**config.mk**
```make
export PLATFORM = ihp-sg13g2
export DESIGN_NAME = mem_port_arbiter_flat
export DESIGN_NICKNAME = d
export VERILOG_FILES = /design/src/rtl/mem_port_arbiter_pkg.sv /design/src/rtl/mem_port_arbiter_if.sv /design/src/rtl/mem_port_arbiter_req_buffer.sv /design/src/rtl/mem_port_arbiter.sv /design/src/flat_wrapper.sv
export SDC_FILE = /design/constraint.sdc
export NUM_CORES = 1
export LEC_CHECK = 0
export ABC_AREA = 1
export BUFFER_PORTS_ARGS = -buffer_cell sg13g2_buf_2
export CAP_MARGIN = 30
export CORE_MARGIN = 22
export CORE_UTILIZATION = 54
export DETAILED_ROUTE_END_ITERATION = 12
export GPL_TIMING_DRIVEN = 0
export PLACE_DENSITY = 0.83
export SETUP_SLACK_MARGIN = 0.15
export SLEW_MARGIN = 5
export SYNTH_ARGS = -nofsm -noshare
export SYNTH_HDL_FRONTEND = slang
export SYNTH_SLANG_ARGS = --single-unit
```
**constraint.sdc**
```tcl
create_clock -name clk -period 1.4 [get_ports clk]
set_clock_uncertainty 0.05 [all_clocks]
set_input_delay 0.07 -clock clk [delete_from_list [all_inputs] [get_ports clk]]
set_output_delay 0.07 -clock clk [all_outputs]
set_load 0.02 [all_outputs]
```
**src/rtl/mem_port_arbiter_pkg.sv**
```systemverilog
`default_nettype none
// ============================================================================
// Module   : mem_port_arbiter_pkg
// Purpose  : Shared types for the unified memory port arbiter: the buffered
//            request record, the arbiter state encoding and small helpers.
// Contents : mem_req_t        - addr / rmask / wmask / wdata of one request
//            mem_arb_state_t  - IDLE, ISSUE_I, ISSUE_D, WAIT_I, WAIT_D
//            c_streak_w       - width of the dmem grant streak counter
//            req_active()     - true when a request record carries any mask
// Revision : 1.0 - initial release
// ============================================================================
package mem_port_arbiter_pkg;

   typedef struct packed {
      logic [31:0] addr;
      logic [3:0]  rmask;
      logic [3:0]  wmask;
      logic [31:0] wdata;
   } mem_req_t;

   typedef enum logic [2:0] {
      ST_IDLE    = 3'd0,
      ST_ISSUE_I = 3'd1,
      ST_ISSUE_D = 3'd2,
      ST_WAIT_I  = 3'd3,
      ST_WAIT_D  = 3'd4
   } mem_arb_state_t;

   // Streak counter width covers the full legal STARVE_LIMIT range (1..15).
   localparam int c_streak_w = 4;

   function automatic logic req_active(input mem_req_t r);
      return (r.rmask | r.wmask) != 4'h0;
   endfunction

endpackage
`default_nettype wire

```
**src/rtl/mem_port_arbiter_if.sv**
```systemverilog
`default_nettype none
// ============================================================================
// Module   : mem_port_arbiter_if
// Purpose  : One memory-port bundle (request + response). Used for the cpu
//            instruction port, the cpu data port and the unified memory port.
// Ports    : addr[31:0], rmask[3:0], wmask[3:0], wdata[31:0] - request
//            rdata[31:0], resp                                 - response
// Modports : master - issues requests, receives responses
//            slave  - receives requests, returns responses
// Revision : 1.0 - initial release
// ============================================================================
interface mem_port_arbiter_if;
   logic [31:0] addr;
   logic [3:0]  rmask;
   logic [3:0]  wmask;
   logic [31:0] wdata;
   logic [31:0] rdata;
   logic        resp;

   modport master (output addr, output rmask, output wmask, output wdata,
                   input  rdata, input  resp);
   modport slave  (input  addr, input  rmask, input  wmask, input  wdata,
                   output rdata, output resp);
endinterface
`default_nettype wire

```
**src/rtl/mem_port_arbiter_req_buffer.sv**
```systemverilog
`default_nettype none
// ============================================================================
// Module   : mem_req_buffer
// Purpose  : One-entry holding register (valid + mem_req_t) for a requester.
// Ports    : clk, rst     - clock, synchronous active-high reset
//            i_capture    - load i_req and set valid at the next edge
//            i_clear      - drop the entry at the next edge (wins over capture)
//            i_req        - request to capture
//            o_valid      - entry is occupied
//            o_req        - stored request
// Revision : 1.0 - initial release
// ============================================================================
module mem_req_buffer
   import mem_port_arbiter_pkg::*;
(
   input  wire logic     clk,
   input  wire logic     rst,
   input  wire logic     i_capture,
   input  wire logic     i_clear,
   input  wire mem_req_t i_req,
   output logic          o_valid,
   output mem_req_t      o_req
);

   logic     valid_q, valid_d;
   mem_req_t req_q,   req_d;

   always_comb begin
      valid_d = valid_q;
      req_d   = req_q;
      if (i_clear) begin
         valid_d = 1'b0;
      end else if (i_capture) begin
         valid_d = 1'b1;
         req_d   = i_req;
      end
   end

   always_ff @(posedge clk) begin
      if (rst) begin
         valid_q <= 1'b0;
         req_q   <= '0;
      end else begin
         valid_q <= valid_d;
         req_q   <= req_d;
      end
   end

   assign o_valid = valid_q;
   assign o_req   = req_q;

endmodule
`default_nettype wire

```
**src/rtl/mem_port_arbiter.sv**
```systemverilog
`default_nettype none
// ============================================================================
// Module   : mem_port_arbiter
// Purpose  : Shares one unified memory port between the cpu instruction port
//            (imem) and data port (dmem). One pending request is buffered per
//            requester, one transaction is granted at a time and the response
//            is routed back to its owner. dmem has priority; after
//            STARVE_LIMIT consecutive dmem grants with imem waiting, imem wins.
// Ports    : clk, rst       - clock, synchronous active-high reset
//            imem (slave)   - fetch port, request = rmask != 0
//            dmem (slave)   - data port, request = (rmask | wmask) != 0
//            mem  (master)  - unified port; masks pulse one cycle, addr/wdata
//                             held until resp
//            perf_igrant, perf_dgrant, perf_conflict (32 each) - only when
//                             MEM_ARB_PERF_CNT_EN is defined
// Config   : MEM_ARB_PERF_CNT_EN - adds grant / conflict performance counters
// Revision : 1.0 - initial release
// ============================================================================
module mem_port_arbiter
   import mem_port_arbiter_pkg::*;
#(
   parameter int unsigned STARVE_LIMIT = 4
) (
   input  wire logic          clk,
   input  wire logic          rst,
   mem_port_arbiter_if.slave  imem,
   mem_port_arbiter_if.slave  dmem,
   mem_port_arbiter_if.master mem
`ifdef MEM_ARB_PERF_CNT_EN
   ,
   output logic [31:0]        perf_igrant,
   output logic [31:0]        perf_dgrant,
   output logic [31:0]        perf_conflict
`endif
);

   localparam logic [c_streak_w-1:0] c_limit = c_streak_w'(STARVE_LIMIT);

   mem_arb_state_t        state_q, state_d;
   mem_req_t              grant_q, grant_d;
   logic [c_streak_w-1:0] streak_q, streak_d;

   logic     w_i_new, w_d_new;
   logic     w_i_busy, w_d_busy;
   logic     w_i_valid, w_d_valid;
   mem_req_t w_i_in, w_d_in;
   mem_req_t w_i_req, w_d_req;

   // ------------------------------------------------------------------------
   // Request capture. A requester is busy while its buffer is full or its
   // transaction is in flight; the WAIT cycle carrying mem.resp is no longer
   // busy, so a new request in the same cycle as its own response is taken.
   // ------------------------------------------------------------------------
   always_comb begin
      w_i_new  = imem.rmask != 4'h0;
      w_d_new  = (dmem.rmask | dmem.wmask) != 4'h0;
      w_i_busy = w_i_valid || (state_q == ST_ISSUE_I) ||
                 ((state_q == ST_WAIT_I) && !mem.resp);
      w_d_busy = w_d_valid || (state_q == ST_ISSUE_D) ||
                 ((state_q == ST_WAIT_D) && !mem.resp);

      // Fetches never write, so the write fields are forced quiet.
      w_i_in       = '0;
      w_i_in.addr  = imem.addr;
      w_i_in.rmask = imem.rmask;

      w_d_in       = '0;
      w_d_in.addr  = dmem.addr;
      w_d_in.rmask = dmem.rmask;
      w_d_in.wmask = dmem.wmask;
      w_d_in.wdata = dmem.wdata;
   end

   mem_req_buffer u_ibuf (
      .clk       (clk),
      .rst       (rst),
      .i_capture (w_i_new && !w_i_busy),
      .i_clear   (state_q == ST_ISSUE_I),
      .i_req     (w_i_in),
      .o_valid   (w_i_valid),
      .o_req     (w_i_req)
   );

   mem_req_buffer u_dbuf (
      .clk       (clk),
      .rst       (rst),
      .i_capture (w_d_new && !w_d_busy),
      .i_clear   (state_q == ST_ISSUE_D),
      .i_req     (w_d_in),
      .o_valid   (w_d_valid),
      .o_req     (w_d_req)
   );

   // ------------------------------------------------------------------------
   // FSM: state register
   // ------------------------------------------------------------------------
   always_ff @(posedge clk) begin
      if (rst) begin
         state_q  <= ST_IDLE;
         grant_q  <= '0;
         streak_q <= '0;
      end else begin
         state_q  <= state_d;
         grant_q  <= grant_d;
         streak_q <= streak_d;
      end
   end

   // ------------------------------------------------------------------------
   // FSM: next state
   // ------------------------------------------------------------------------
   always_comb begin
      state_d = state_q;
      unique case (state_q)
         ST_IDLE: begin
            if (w_i_valid && w_d_valid) begin
               state_d = (streak_q == c_limit) ? ST_ISSUE_I : ST_ISSUE_D;
            end else if (w_i_valid) begin
               state_d = ST_ISSUE_I;
            end else if (w_d_valid) begin
               state_d = ST_ISSUE_D;
            end
         end
         ST_ISSUE_I: state_d = ST_WAIT_I;
         ST_ISSUE_D: state_d = ST_WAIT_D;
         ST_WAIT_I,
         ST_WAIT_D: begin
            if (mem.resp) begin
               state_d = ST_IDLE;
            end
         end
         default:    state_d = ST_IDLE;
      endcase
   end

   // ------------------------------------------------------------------------
   // Grant register and starvation streak. The granted request is latched on
   // the IDLE->ISSUE transition so addr/wdata stay stable through the whole
   // transaction even after the buffer is freed.
   // ------------------------------------------------------------------------
   always_comb begin
      grant_d = grant_q;
      if (state_q == ST_IDLE) begin
         if (state_d == ST_ISSUE_I) begin
            grant_d = w_i_req;
         end else if (state_d == ST_ISSUE_D) begin
            grant_d = w_d_req;
         end
      end

      streak_d = streak_q;
      if ((state_q == ST_ISSUE_I) || !w_i_valid) begin
         streak_d = '0;
      end else if ((state_q == ST_ISSUE_D) && (streak_q != c_limit)) begin
         streak_d = streak_q + 1'b1;
      end
   end

   // ------------------------------------------------------------------------
   // FSM: outputs
   // ------------------------------------------------------------------------
   always_comb begin
      mem.addr  = grant_q.addr;
      mem.wdata = grant_q.wdata;
      mem.rmask = 4'h0;
      mem.wmask = 4'h0;
      if ((state_q == ST_ISSUE_I) || (state_q == ST_ISSUE_D)) begin
         mem.rmask = grant_q.rmask;
         mem.wmask = grant_q.wmask;
      end

      // Responses outside WAIT_* (stale or post-reset) are swallowed here.
      imem.resp  = mem.resp && (state_q == ST_WAIT_I);
      dmem.resp  = mem.resp && (state_q == ST_WAIT_D);
      imem.rdata = mem.rdata;
      dmem.rdata = mem.rdata;
   end

`ifdef MEM_ARB_PERF_CNT_EN
   logic [31:0] perf_igrant_q,   perf_igrant_d;
   logic [31:0] perf_dgrant_q,   perf_dgrant_d;
   logic [31:0] perf_conflict_q, perf_conflict_d;

   always_comb begin
      perf_igrant_d   = perf_igrant_q;
      perf_dgrant_d   = perf_dgrant_q;
      perf_conflict_d = perf_conflict_q;
      if (state_q == ST_ISSUE_I) perf_igrant_d = perf_igrant_q + 32'd1;
      if (state_q == ST_ISSUE_D) perf_dgrant_d = perf_dgrant_q + 32'd1;
      if ((state_q == ST_IDLE) && w_i_valid && w_d_valid) begin
         perf_conflict_d = perf_conflict_q + 32'd1;
      end
   end

   always_ff @(posedge clk) begin
      if (rst) begin
         perf_igrant_q   <= '0;
         perf_dgrant_q   <= '0;
         perf_conflict_q <= '0;
      end else begin
         perf_igrant_q   <= perf_igrant_d;
         perf_dgrant_q   <= perf_dgrant_d;
         perf_conflict_q <= perf_conflict_d;
      end
   end

   assign perf_igrant   = perf_igrant_q;
   assign perf_dgrant   = perf_dgrant_q;
   assign perf_conflict = perf_conflict_q;
`endif

`ifndef SYNTHESIS
   // Protocol checks: a new request while the same requester is still busy
   // is dropped by the capture logic above; fetches must never write.
   always @(posedge clk) begin
      if (!rst) begin
         assert (!(w_i_new && w_i_busy));
         assert (!(w_d_new && w_d_busy));
         assert (imem.wmask == 4'h0);
      end
   end
`endif

endmodule
`default_nettype wire

```
**src/flat_wrapper.sv**
```systemverilog
// flat-port wrapper written by rule: the top's interface ports become plain ports
module mem_port_arbiter_flat import mem_port_arbiter_pkg::*;
#(
   parameter int unsigned STARVE_LIMIT = 4
)
  (clk, rst, imem_addr, imem_rmask, imem_wmask, imem_wdata, imem_rdata, imem_resp, dmem_addr, dmem_rmask, dmem_wmask, dmem_wdata, dmem_rdata, dmem_resp, mem_addr, mem_rmask, mem_wmask, mem_wdata, mem_rdata, mem_resp);
  mem_port_arbiter_if imem_i ();
  mem_port_arbiter_if dmem_i ();
  mem_port_arbiter_if mem_i ();
  input  wire logic clk;
  input  wire logic rst;
  input wire logic [$bits(imem_i.addr)-1:0] imem_addr;
  input wire logic [$bits(imem_i.rmask)-1:0] imem_rmask;
  input wire logic [$bits(imem_i.wmask)-1:0] imem_wmask;
  input wire logic [$bits(imem_i.wdata)-1:0] imem_wdata;
  output wire logic [$bits(imem_i.rdata)-1:0] imem_rdata;
  output wire logic [$bits(imem_i.resp)-1:0] imem_resp;
  input wire logic [$bits(dmem_i.addr)-1:0] dmem_addr;
  input wire logic [$bits(dmem_i.rmask)-1:0] dmem_rmask;
  input wire logic [$bits(dmem_i.wmask)-1:0] dmem_wmask;
  input wire logic [$bits(dmem_i.wdata)-1:0] dmem_wdata;
  output wire logic [$bits(dmem_i.rdata)-1:0] dmem_rdata;
  output wire logic [$bits(dmem_i.resp)-1:0] dmem_resp;
  output wire logic [$bits(mem_i.addr)-1:0] mem_addr;
  output wire logic [$bits(mem_i.rmask)-1:0] mem_rmask;
  output wire logic [$bits(mem_i.wmask)-1:0] mem_wmask;
  output wire logic [$bits(mem_i.wdata)-1:0] mem_wdata;
  input wire logic [$bits(mem_i.rdata)-1:0] mem_rdata;
  input wire logic [$bits(mem_i.resp)-1:0] mem_resp;
  assign imem_i.addr = imem_addr;
  assign imem_i.rmask = imem_rmask;
  assign imem_i.wmask = imem_wmask;
  assign imem_i.wdata = imem_wdata;
  assign imem_rdata = imem_i.rdata;
  assign imem_resp = imem_i.resp;
  assign dmem_i.addr = dmem_addr;
  assign dmem_i.rmask = dmem_rmask;
  assign dmem_i.wmask = dmem_wmask;
  assign dmem_i.wdata = dmem_wdata;
  assign dmem_rdata = dmem_i.rdata;
  assign dmem_resp = dmem_i.resp;
  assign mem_addr = mem_i.addr;
  assign mem_rmask = mem_i.rmask;
  assign mem_wmask = mem_i.wmask;
  assign mem_wdata = mem_i.wdata;
  assign mem_i.rdata = mem_rdata;
  assign mem_i.resp = mem_resp;
  mem_port_arbiter #(.STARVE_LIMIT(STARVE_LIMIT)) u_core (.clk(clk), .rst(rst), .imem(imem_i), .dmem(dmem_i), .mem(mem_i));
endmodule
```
=== Word-level counts from Yosys, hierarchy flattened ===
Index checks and enable logic that the tools add are counted.

* Add/sub/neg operators: 1
* Multipliers: 0
* Div/mod/pow operators: 0
* $lt $le $gt $ge: 0
* Equal/unequal tests: 8
* Shifts and indexed selects: 0
* Multiplexer cells: 10
* Bitwise logic cells: 3
* Reductions and logical operators: 29

{| class="wikitable"
|+ Operator list
! kind !! number
|-
| $mux 72 || 2
|-
| $mux 3 || 4
|-
| $pmux 3 s4 || 1
|-
| $eq 3x2->1 const B || 3
|-
| $logic_and 1x1->1 || 8
|-
| $mux 4 || 2
|-
| $reduce_bool 4->1 || 2
|-
| $reduce_or 2->1 || 4
|-
| $eq 3x1->1 const B || 2
|-
| $logic_or 1x1->1 || 6
|-
| $reduce_and 2->1 || 3
|-
| $add 4x1->4 const B || 1
|-
| $eq 4x3->1 const B || 1
|-
| $logic_not 1->1 || 4
|-
| $ne 4x3->1 const B || 1
|-
| $or 4x4->4 || 1
|-
| $eq 3x3->1 const B || 1
|-
| $logic_not 3->1 || 1
|-
| $mux 2 || 1
|-
| $not 1->1 || 2
|-
| $reduce_bool 2->1 || 1
|}

* Flip-flop bits (word level): 189
* Latch bits: 0
* Bits in writable memories: 0
* Bits in read-only memories: 0
* Output and inout bits: 138
* Memories kept: 0

=== Logic depth before layout (Yosys ltp) ===
Gate-level depths: netlist of run 1.

* Depth in word-level cells: 7
* Mapped depth: 12
* Mapped depth without buffers: 9

=== Modules after synthesis ===
From an unflattened synthesis of run 1, not the netlist that was laid out.

* Cell total of the unflattened synthesis: 1751
* Area, all modules: 26666.2 um^2

{| class="wikitable"
|+ By module, submodules not included
! module !! times used !! cells each !! area each (um^2) !! seq. area each (um^2)
|-
| mem_req_buffer || 2 || 464 || 8130.3 || 3576.2
|-
| mem_port_arbiter || 1 || 823 || 10405.6 || 3870.1
|}

=== Worst setup path before layout of run 1 ===
No wires, ideal clock.

* Kind: reg-to-reg
* Start: register u_core.state_q[0]
* End: register u_core.grant_q[37] (netlist bit)
* Setup time: 0.118 ns
* Arrival time: 0.851 ns
* Data required time: 1.232 ns
* Slack: 0.382 ns
* Stages on the path, launching flop included: 11
* Buffers on the path: 3
* Period minus slack after synthesis: 1.018 ns
* Path through: dfrbpq_1 nor2_2 nand2_2 nor2b_2 buf_8 inv_2 nand2_1 buf_8 buf_8 nor2b_1 nor2_1

* Word-level cells in the longest chain between the ends: 7
* Elaborated cells between the ends (all ways): 16
* Those cells by class: eq/ne (6); mux (6); reduce/logical (4)

{| class="wikitable"
|+ Ends and longest elaborated chain
! element !! RTL line !! RTL
|-
| start: declaration || mem_port_arbiter.sv:39 || <nowiki>mem_arb_state_t state_q, state_d;</nowiki>
|-
| start signal: assignment || mem_port_arbiter.sv:103 || <nowiki>state_q <= state_d;</nowiki>
|-
| $mux 3 || mem_port_arbiter.sv:120 || <nowiki>end else if (w_d_valid) begin</nowiki>
|-
| $mux 3 || mem_port_arbiter.sv:118 || <nowiki>end else if (w_i_valid) begin</nowiki>
|-
| $mux 3 || mem_port_arbiter.sv:116 || <nowiki>if (w_i_valid && w_d_valid) begin</nowiki>
|-
| $pmux 3 s4 || mem_port_arbiter.sv:114 || <nowiki>unique case (state_q)</nowiki>
|-
| $eq 3x2->1 / $eq 3x1->1 (equally long branches) || mem_port_arbiter.sv:146, mem_port_arbiter.sv:144 ||
|-
| $reduce_bool 2->1 (no source line) || -- ||
|-
| $reduce_and 2->1 (no source line) || -- ||
|-
| end signal: assignment || mem_port_arbiter.sv:104 || <nowiki>grant_q <= grant_d;</nowiki>
|-
| end: declaration || mem_port_arbiter.sv:40 || <nowiki>mem_req_t grant_q, grant_d;</nowiki>
|}

Several ways; a longest one is shown, not always the timed one.
A chain may end at the register's enable or synchronous reset.

=== Final worst setup path of run 1 ===
* Start: register u_core.state_q[1]
* End: register u_core.u_dbuf.req_q, in the netlist u_core.u_dbuf.o_req[0]

* Word-level cells in the longest chain between the ends: 6
* Elaborated cells between the ends (all ways): 9
* Those cells by class: eq/ne (2); bitwise (1); reduce/logical (6)

{| class="wikitable"
|+ Ends and longest elaborated chain
! element !! RTL line !! RTL
|-
| $eq 3x2->1 / $eq 3x3->1 (equally long branches) || mem_port_arbiter.sv:59, mem_port_arbiter.sv:88, mem_port_arbiter.sv:60 ||
|-
| $logic_or 1x1->1 / $logic_and 1x1->1 (equally long branches) || mem_port_arbiter.sv:59, mem_port_arbiter.sv:60 ||
|-
| $logic_or 1x1->1 || mem_port_arbiter.sv:59 || <nowiki>w_d_busy = w_d_valid || (state_q == ST_ISSUE_D) ||</nowiki>
|-
| $logic_not 1->1 || mem_port_arbiter.sv:87 || <nowiki>.i_capture (w_d_new && !w_d_busy),</nowiki>
|-
| $logic_and 1x1->1 || mem_port_arbiter.sv:87 ||
|-
| $reduce_and 2->1 (no source line) (*) || -- ||
|-
| end signal: assignment || mem_port_arbiter_req_buffer.sv:45 || <nowiki>req_q <= req_d;</nowiki>
|-
| end: declaration || mem_port_arbiter_req_buffer.sv:26 || <nowiki>mem_req_t req_q, req_d;</nowiki>
|}

Mark *: on every way between the ends. The rest lies on a longest branch, timed or not.

==> out/results.ini, run 1 <==
[power]
power.density_nw_per_um2=1180
vdd_ir_drop_max_mv=36.3
p_leak_uw=0.613

[drt]
drc_errors=0
wl_per_cell_microns=37.4
metal3_length_microns=30100
drt_first_pass_iters=5
antenna_left=0
wl_microns=79600
route.metal4.wl_microns=13000
wirelength_metal2_microns=36100
viasPerCell=6.42
drtIter0Drc=1668
route.vias.total=13700

[setup_path]
r2r_slack_ns=-0.14
crit_arrival_ns=1.74
r2r_start=u_core.state_q[1]
end_kind=flip-flop
worstPathCellList=inv_4 > nor3_2 > buf_2 > buf_8 > a21oi_2 > buf_8 > buf_16 > buf_16 > buf_16 > buf_16 > nand3_1 > nand2_1 > nor2_1
crit_family=buffers and inverters
critical_path_class=reg -> reg
critPathLaunchType=flip-flop
worstPathRequired_ns=1.60
rr_endpoint=u_core.u_dbuf.o_req[0]
max_stage_delay_ns=0.22
crit_slowest_cell=dfrbpq_2
cp_common_cell=buf_16
cp_num_buf_inv=8
crit_path_max_fanout=8
reg2regPathDepth=13

[floorplanning]
tap-cell-count=0
num_io_pins=317
start_util_pct=54.4
core_area_sq_um=34500
die_area_sq_um=53100
die_h_microns=230
die_w_microns=230
row_count=49

[cells_and_area]
layout_commonest_cell=buf_2
syn_to_final_growth_pct=68.3
stdcell_area_sq_um=31600
final_nets=2309
diodes=0
final_cell_mix=279 x buf_2, 223 x buf_1, 189 x tiehi
drive_gt1_share_pct=35.0

[sta]
rsz0062_at_grt=true
fmax_mhz=650
fin_crit_sh_pct=110
slew_violations=0
layout_setup_ws_ns=-0.138
hold_viol_final=0
setup_violations=84
worstMarginPinSlew_ns=0.334
min_period_ns=1.54
relSlewSlack_pct=86.7
drv_fanout=1

[synthesis]
ys_seq_area_share_pct=49.3
synth.distinct_cells=25
synth_area_leaders=dfrbpq_1 49%, nor2_1 7.6%, nand2_1 7.4%
synth_top_cell_area_share_pct=49.3
synth_cells=1350
ys_ff_latch=189
yosys.area.top_type=dfrbpq_1
synthFlopType=dfrbpq_1
synth.avg_cell_area_sq_um=13.9
synthesis.area_sq_um=18800
yosys_warnings=1

[place]
dpl-instance-area_sq_um=23000
hpwl_microns=38900
dp_slack_ns=-0.494
io_buffers=247
gp_congestion=0.598

[cts]
root_buffer=buf_8
clk_pin_slew_ns=0.03
cts_sinks=189
clockBufferDepth=3
cts_buffers=49
clk_latency_ns=0.38
cts_tree=done
cts_max_level=5

[hold_path]
hold_class=in -> reg
hp-start=rst
holdPathStages=5
worstHoldEndpoint=u_core.grant_q[33]

[run_status]
status=complete, but fails checks
failed_checks=max-fanout violations, negative setup slack

[global_routing]
grt_start_max_net_pins=17
grt_antenna_before_repair=0
grt_remaining_overflow=0
grt_pass1_vias=11500
grt_pass1_wl_microns=87800
grt_usage_pct=14.5

[run]
drv_cap=0

metal layers:
metal,vias to the layer above,track usage [%],part of all wire [%]
Metal1,5629,-,-
Metal2,6475,37.7,45
Metal3,1515,20.1,38
Metal4,67,2.49,16
Metal5,-,0,0.53
synth_stat cells, types with 2 or more instances:
cell        n
inv_1     150
inv_4       2
nand3_1   147
buf_1     146
dfrbpq_1  189
nor2_2      4
nor2b_1    40
and2_1      2
o21ai_1    39
nand2_2     4
nor3_1     39
a21oi_1   115
nor2_1    196
inv_2       3
nand2_1   192
buf_8      22
buf_2      27
buf_4      26
worst max path at each step:
stage / from / endpoint / slack [ns] / cells past startpoint
floorplan: u_core.state_q[0] / u_core.grant_q[37] / 0.38 / 10
detailed placement: u_core.state_q[2] / u_core.mem.addr[28] / -0.49 / 13
finish: u_core.state_q[1] / u_core.u_dbuf.o_req[0] / -0.14 / 13
CTS: u_core.state_q[1] / mem_wmask[1] / 0.09 / 6
global placement: u_core.state_q[2] / u_core.u_dbuf.o_req[49] / 0.18 / 8
global route: u_core.state_q[1] / u_core.u_dbuf.o_req[0] / -0.20 / 13
cell type report:
class                           count  area [sq um]
Clock inverter                      3          16.3
Fill cell                         706          2910
Tie cell                          189          1370
Multi-Input combinational cell    784          7500
Timing Repair Buffer              541          7940
Inverter                          155           882
Buffer                            221          3090
Clock buffer                       49          1500
Sequential cell                   189          9270
per-stage QoR:
step           hold slack (ns)  utilization [%]  std cells  TNS, ns  total power, uW
2_1_floorplan            0.161                -       1538        0            17700
3_3_place_gp             0.226             64.9       1785        0            20100
3_5_place_dp             0.228             66.8       1876   -46.25            21100
4_1_cts                0.00881             80.8       2072        0            29000
5_1_grt                -0.0113             91.6       2131    -9.56            38100
6_report                0.0102             91.6       2131    -3.13            37200
worst reg2reg max path, stage delays in order (launching register included):
cell and delay [ns]:
dfrbpq_2 0.22, inv_4 0.04, nor3_2 0.12, buf_2 0.15
buf_8 0.09, a21oi_2 0.05, buf_8 0.11, buf_16 0.10
buf_16 0.08, buf_16 0.07, buf_16 0.07, nand3_1 0.06
nand2_1 0.10, nor2_1 0.08
state kept, by name (all words and copies together) (netlist names):
signal	cells
u_core.u_ibuf.o_valid	1
u_core.streak_q	4
u_core.mem.addr	32
u_core.grant_q	8
u_core.u_dbuf.o_valid	1
u_core.u_dbuf.o_req	72
u_core.u_ibuf.o_req	36
u_core.mem.wdata	32
u_core.state_q	3
logic make-up after synthesis:
family	count (synthesis)	synth area share, %
and+or+nand+nor	628	26.7
AOI/OAI and AO/OA	156	7.58
buffers and inverters	376	16.3
other	1	0.0387
DFF	189	49.3
what timing repair did:
item                                    CTS  global route
hold buffers                            110             0
pin swaps                                26            90
gates resized for setup                 208           392
hold endpoints to repair                112             0
endpoints found under the setup margin  192           190
setup buffers                            34            59
power breakdown:
group	switching, uW	internal [uW]
logic	9490	10800
clock network	1990	3410
registers	1140	10400
Note: power is estimated with default switching activity, not from simulation.
==> run 2, diff against run 1 <==
Settings changed: HOLD_SLACK_MARGIN set to 0.02.
==> out/results.ini, run 2 (synthesis gave the netlist of run 1 again) <==
[cells_and_area]
largest_register_ff_count=72  ; unchanged
fin_cells=2131  ; unchanged
final_cell_mix=279 x buf_2, 223 x buf_1, 189 x tiehi  ; unchanged
syn_to_final_growth_pct=68.2  ; was 68.3%
diodes=0  ; unchanged
fillers=678  ; was 706
drive_gt1_share_pct=35.0  ; unchanged
layout_commonest_cell=buf_2  ; unchanged
final_nets=2309  ; unchanged

[power]
vdd_ir_drop_max_mv=26.0  ; was 36.3 mV
p_comb_share_pct=54.5  ; about the same
power_frac_seq_pct=31.1  ; was 31.0%
swShare_pct=33.8  ; was 34.0%
p_int_uw=24500  ; about the same
power.density_nw_per_um2=1170  ; was 1180 nW/um^2
clockPowerShare_pct=14.4  ; was 14.5%
p_total_uw=37100  ; was 37200 uW
p_leak_uw=0.621  ; was 0.613 uW
switchingPower_uw=12600  ; about the same

[sta]
relSlewSlack_pct=88.5  ; was 86.7%
drv_fanout=1  ; unchanged
slew_violations=0  ; unchanged
hold_viol_final=0  ; unchanged
layout_setup_ws_ns=-0.247  ; was -0.138 ns
fin_crit_sh_pct=118  ; was 110%
finalSetupTns_ns=-4.23  ; was -3.13 ns
worstMarginPinSlew_ns=0.288  ; was 0.334 ns
rsz0062_at_grt=true  ; unchanged
fmax_mhz=607  ; was 650 MHz
setup_violations=88  ; was 84
min_period_ns=1.65  ; was 1.54 ns
timing.hold.ws_ns=0.123  ; was 0.0102 ns

[cts]
clk_latency_ns=0.39  ; was 0.38 ns
cts_tree=done  ; unchanged
cts_max_level=5  ; unchanged
cts_sinks=189  ; unchanged
cts_buffers=49  ; unchanged
clk_pin_slew_ns=0.04  ; was 0.03 ns
root_buffer=buf_8  ; unchanged
clockBufferDepth=3  ; unchanged

[drt]
antenna_left=0  ; unchanged
wl_per_cell_microns=37.0  ; was 37.4 microns
drt_first_pass_iters=5  ; unchanged
drc_errors=0  ; unchanged
route.vias.total=13600  ; was 13700
drtIter0Drc=1600  ; was 1668
wl_microns=78800  ; was 79600 microns
viasPerCell=6.39  ; was 6.42

[setup_path]
critPathLaunchType=flip-flop  ; unchanged
cp_common_cell=buf_1  ; was buf_16
critical_path_class=reg -> reg  ; unchanged
end_kind=flip-flop  ; unchanged
crit_slowest_cell=dfrbpq_2  ; unchanged
max_stage_delay_ns=0.22  ; about the same
crit_path_max_fanout=4  ; was 8
worstPathRequired_ns=1.61  ; was 1.60 ns
worstPathCellList=nor3_2 > buf_1 > buf_1 > buf_1 > buf_1 > buf_1 > buf_1 > buf_1 > buf_1 > buf_1 > buf_1 > buf_1 > nand2b_1 > a21oi_1  ; was inv_4 > nor3_2 > buf_2 > buf_8 > a21oi_2 > buf_8 > buf_16 > buf_16 > buf_16 > buf_16 > nand3_1 > nand2_1 > nor2_1
crit_arrival_ns=1.86  ; was 1.74 ns

[global_routing]
grt_pass1_wl_microns=87800  ; unchanged
grt_antenna_before_repair=0  ; unchanged
grt_pass1_vias=11500  ; unchanged
grt_usage_pct=14.5  ; unchanged
grt_start_max_net_pins=17  ; unchanged
grt_remaining_overflow=0  ; unchanged

[place]
placed_cells=1876  ; unchanged
hpwl_microns=38900  ; unchanged
gp_congestion=0.598  ; unchanged
dp_slack_ns=-0.494  ; unchanged
io_buffers=247  ; unchanged

[floorplanning]
die_area_sq_um=53100  ; unchanged
start_util_pct=54.4  ; unchanged
die_h_microns=230  ; unchanged
row_count=49  ; unchanged
num_io_pins=317  ; unchanged
core_area_sq_um=34500  ; unchanged
die_w_microns=230  ; unchanged
tap-cell-count=0  ; unchanged

[run]
drv_cap=0  ; unchanged

[run_status]
status=complete, but fails checks  ; unchanged
failed_checks=max-fanout violations, negative setup slack  ; unchanged

[hold_path]
hold_class=in -> reg  ; unchanged

## run 2: changes by cell type in the layout (fill, tap and decap cells not counted)
cell	delta
nor2_1	-1
nor2_2	+1
a21oi_1	+1
a21oi_2	-1
## run 2: worst paths after layout
check / cells past startpoint / endpoint / slack [ns] / start
worst min-delay path: 5 / u_core.streak_q[2] / 0.12 / rst
worst max-delay path: 14 / u_core.u_dbuf.o_valid / -0.25 / u_core.state_q[0]
worst max register to register: 14 / u_core.u_dbuf.o_valid / -0.25 / u_core.state_q[0]
worst min register to register: 2 / u_core.u_dbuf.o_req[18] / 0.24 / u_core.u_dbuf.o_req[18]
## run 2: layer usage
layer	wire [microns]	part of all wire, %	GRT usage (%)	vias up
Metal1	-	-	-	5627
Metal2	36300	46	37.7	6464
Metal3	29300	37	20.1	1464
Metal4	12800	16	2.49	67
Metal5	383	0.49	0	-
## run 2: area by class of cell
class | instances | area (sq um) | area share (%)
plain buffers | 221 | 3090 | 9.78
clock buffers | 49 | 1500 | 4.76
clock inverters | 3 | 16.3 | 0.0517
inverters | 155 | 882 | 2.79
multi-input cells | 784 | 7500 | 23.8
flip-flops and latches | 189 | 9270 | 29.4
tie cells | 189 | 1370 | 4.34
repair buffers | 541 | 7940 | 25.2
## run 2: repair_timing
| action | in CTS | in global routing |
|---|---|---|
| endpoints found under the hold margin | 112 | 0 |
| pin swaps | 26 | 92 |
| setup buffers | 34 | 59 |
| gates cloned | 0 | 0 |
| endpoints found under the setup margin | 192 | 190 |
| gates resized for setup | 208 | 392 |
| hold buffers | 110 | 0 |
## run 2: power by group through the flow
stage | registers, uW | clock network [uW] | logic (uW)
floorplan | 10900 | 0 | 6800
global placement | 11100 | 0 | 9020
detailed placement | 11100 | 0 | 9970
CTS | 11100 | 5110 | 12800
global route | 11600 | 5500 | 21000
finish | 11500 | 5350 | 20200
## run 2: stage by stage
step,util [%],area [sq um]
3_3_place_gp,64.9,22400
3_5_place_dp,66.8,23000
4_1_cts,80.8,27900
5_1_grt,91.5,31600
2_1_floorplan,-,20100
6_report,91.5,31600
## run 2: worst max-delay path: cells and delay by family, from the launching register on
kind	cells	cell delay, ns
compound gates	1	0.04
buf+inv	11	0.94
flops	1	0.22
simple gates	2	0.25
==> run 3, diff against run 2 <==
==> constraint.sdc (replaced) <==
create_clock -name clk -period 1.4 [get_ports clk]
set_clock_uncertainty 0.05 [all_clocks]
set_input_delay 0.14 -clock clk [delete_from_list [all_inputs] [get_ports clk]]
set_output_delay 0.14 -clock clk [all_outputs]
set_load 0.02 [all_outputs]
==> out/results.ini, run 3 (synthesis gave the netlist of run 1 again) <==
[sta]
layout_setup_ws_ns=-0.180  ; was -0.247 ns
setup_violations=110  ; was 88
slew_violations=0  ; unchanged
fin_crit_sh_pct=113  ; was 118%
rsz0062_at_grt=true  ; unchanged
fmax_mhz=633  ; was 607 MHz
worstMarginPinSlew_ns=0.307  ; was 0.288 ns
hold_viol_final=0  ; unchanged
drv_fanout=1  ; unchanged
min_period_ns=1.58  ; was 1.65 ns
relSlewSlack_pct=87.8  ; was 88.5%

[global_routing]
grt_remaining_overflow=0  ; unchanged
grt_pass1_vias=11000  ; was 11500
grt_usage_pct=13.6  ; was 14.5%
grt_antenna_before_repair=0  ; unchanged
grt_start_max_net_pins=17  ; unchanged
grt_pass1_wl_microns=83000  ; was 87800 microns

[setup_path]
critical_path_class=reg -> reg  ; unchanged
r2r_slack_ns=-0.18  ; was -0.25 ns
rr_endpoint=u_core.u_dbuf.o_req[64]  ; was u_core.u_dbuf.o_valid
reg2regPathDepth=12  ; was 14
critPathLaunchType=flip-flop  ; unchanged
r2r_start=u_core.state_q[0]  ; unchanged
worstPathRequired_ns=1.59  ; was 1.61 ns
crit_path_max_fanout=8  ; was 4
crit_arrival_ns=1.76  ; was 1.86 ns
end_kind=flip-flop  ; unchanged

[floorplanning]
core_area_sq_um=34500  ; unchanged
tap-cell-count=0  ; unchanged
die_w_microns=230  ; unchanged
die_area_sq_um=53100  ; unchanged
row_count=49  ; unchanged
num_io_pins=317  ; unchanged
die_h_microns=230  ; unchanged
start_util_pct=54.4  ; unchanged

[power]
power.density_nw_per_um2=1140  ; was 1170 nW/um^2
p_comb_share_pct=51.4  ; was 54.5%
clockPowerShare_pct=15.4  ; was 14.4%
p_int_uw=22900  ; was 24500 uW
vdd_ir_drop_max_mv=26.9  ; was 26.0 mV
power_frac_seq_pct=33.2  ; was 31.1%
p_leak_uw=0.649  ; was 0.621 uW
p_total_uw=34200  ; was 37100 uW
swShare_pct=33.0  ; was 33.8%
switchingPower_uw=11300  ; was 12600 uW

[place]
gp_congestion=0.598  ; unchanged
placed_cells=1876  ; unchanged
hpwl_microns=38900  ; unchanged
dpl-instance-area_sq_um=23000  ; unchanged
dp_slack_ns=-0.508  ; was -0.494 ns
io_buffers=247  ; unchanged

[cells_and_area]
fillers=922  ; was 678
syn_to_final_growth_pct=60.1  ; was 68.2%
stdcell_area_sq_um=30100  ; was 31600 sq um
diodes=0  ; unchanged
largest_register_ff_count=72  ; unchanged
final_cell_mix=283 x buf_2, 206 x buf_1, 189 x tiehi  ; was 279 x buf_2, 223 x buf_1, 189 x tiehi
fin_cells=2093  ; was 2131
drive_gt1_share_pct=31.5  ; was 35.0%
final_core_util_pct=87.1  ; was 91.5%
final_nets=2271  ; was 2309
layout_commonest_cell=buf_2  ; unchanged

[drt]
wl_microns=69700  ; was 78800 microns
route.vias.total=12700  ; was 13600
antenna_left=0  ; unchanged
drt_first_pass_iters=5  ; unchanged
viasPerCell=6.06  ; was 6.39
drc_errors=0  ; unchanged
wl_per_cell_microns=33.3  ; was 37.0 microns
drtIter0Drc=1445  ; was 1600

[run_status]
status=complete, but fails checks  ; unchanged
failed_checks=max-fanout violations, negative setup slack  ; unchanged

[cts]
clk_pin_slew_ns=0.04  ; about the same
cts_sinks=189  ; unchanged
clockBufferDepth=3  ; unchanged
cts_tree=done  ; unchanged
root_buffer=buf_8  ; unchanged
cts_buffers=49  ; unchanged
clk_latency_ns=0.39  ; about the same
cts_max_level=5  ; unchanged

[hold_path]
worstHoldEndpoint=u_core.grant_q[39]  ; was u_core.streak_q[2]
holdPathStages=5  ; unchanged
hold_class=in -> reg  ; unchanged
hp-start=rst  ; unchanged

[run]
drv_cap=0  ; unchanged

==> run 3: cell types whose count changed in the layout (fill, tap and decap cells not counted), sizes merged <==
cell,delta
dlygate4sd3,-1
buf,-37
==> run 3: worst max path at each step <==
stage                            startpoint                 endpoint  slack [ns]  depth (start not counted)
after floorplan           u_core.state_q[0]       u_core.grant_q[37]        0.38                         10
after global placement    u_core.state_q[1]             mem_rmask[1]        0.14                          5
after detailed placement      dmem_wmask[3]  u_core.u_dbuf.o_req[68]       -0.51                         13
after CTS                 u_core.state_q[0]      u_core.mem.addr[28]        0.06                         13
after global routing      u_core.state_q[0]  u_core.u_dbuf.o_req[64]       -0.20                         12
final                     u_core.state_q[0]  u_core.u_dbuf.o_req[64]       -0.18                         12
==> run 3: final cells by class <==
type	instances	area (sq um)	area share, %
multi-input cells	784	7160	23.8
inverters	155	871	2.90
tie cells	189	1370	4.56
repair buffers	503	6990	23.3
flip-flops and latches	189	9270	30.8
clock buffers	49	1500	5.00
plain buffers	221	2880	9.57
clock inverters	3	16.3	0.0543
==> run 3: power by group through the flow <==
| stage | sequential [uW] | clock, uW | combinational [uW] |
|---|---|---|---|
| after detailed placement | 11100 | 0 | 9970 |
| after floorplan | 10900 | 0 | 6800 |
| after global routing | 11500 | 5430 | 18400 |
| after CTS | 11100 | 5110 | 12000 |
| after global placement | 11100 | 0 | 9020 |
| final | 11400 | 5260 | 17600 |
==> run 3: per-layer routing <==
metal   global-route usage (%)  vias to the layer above  routed length [microns]
Metal3                    19.4                     1121                    26200
Metal5                       0                        -                      137
Metal2                    35.7                     5971                    33600
Metal4                    1.35                       18                     9780
Metal1                       -                     5567                        -
==> run 3: through the flow <==
step | TNS (ns) | hold WS (ns)
after floorplan | 0 | 0.216
after global placement | 0 | 0.226
after detailed placement | -48.80 | 0.228
after CTS | 0 | 0.0279
after global routing | -9.21 | 0.0472
final | -4.37 | 0.0604
==> run 3: repair_timing <==
action                                  4_1_cts  5_1_grt
hold buffers                                109        0
setup buffers                                20       36
endpoints found under the hold margin       112        0
endpoints found under the setup margin      192      187
cloned                                        0        0
gates resized for setup                     175      290
pin swaps                                     9       63
==> run 3: critical path, cell delays in order, from the launching register on <==
cell,delay [ns]
dfrbpq_2,0.20
buf_2,0.08
nor3_2,0.16
buf_1,0.11
buf_2,0.08
a21oi_2,0.06
buf_8,0.12
buf_16,0.10
buf_16,0.08
buf_16,0.07
nand3_1,0.06
nand2_1,0.10
nor2_1,0.14
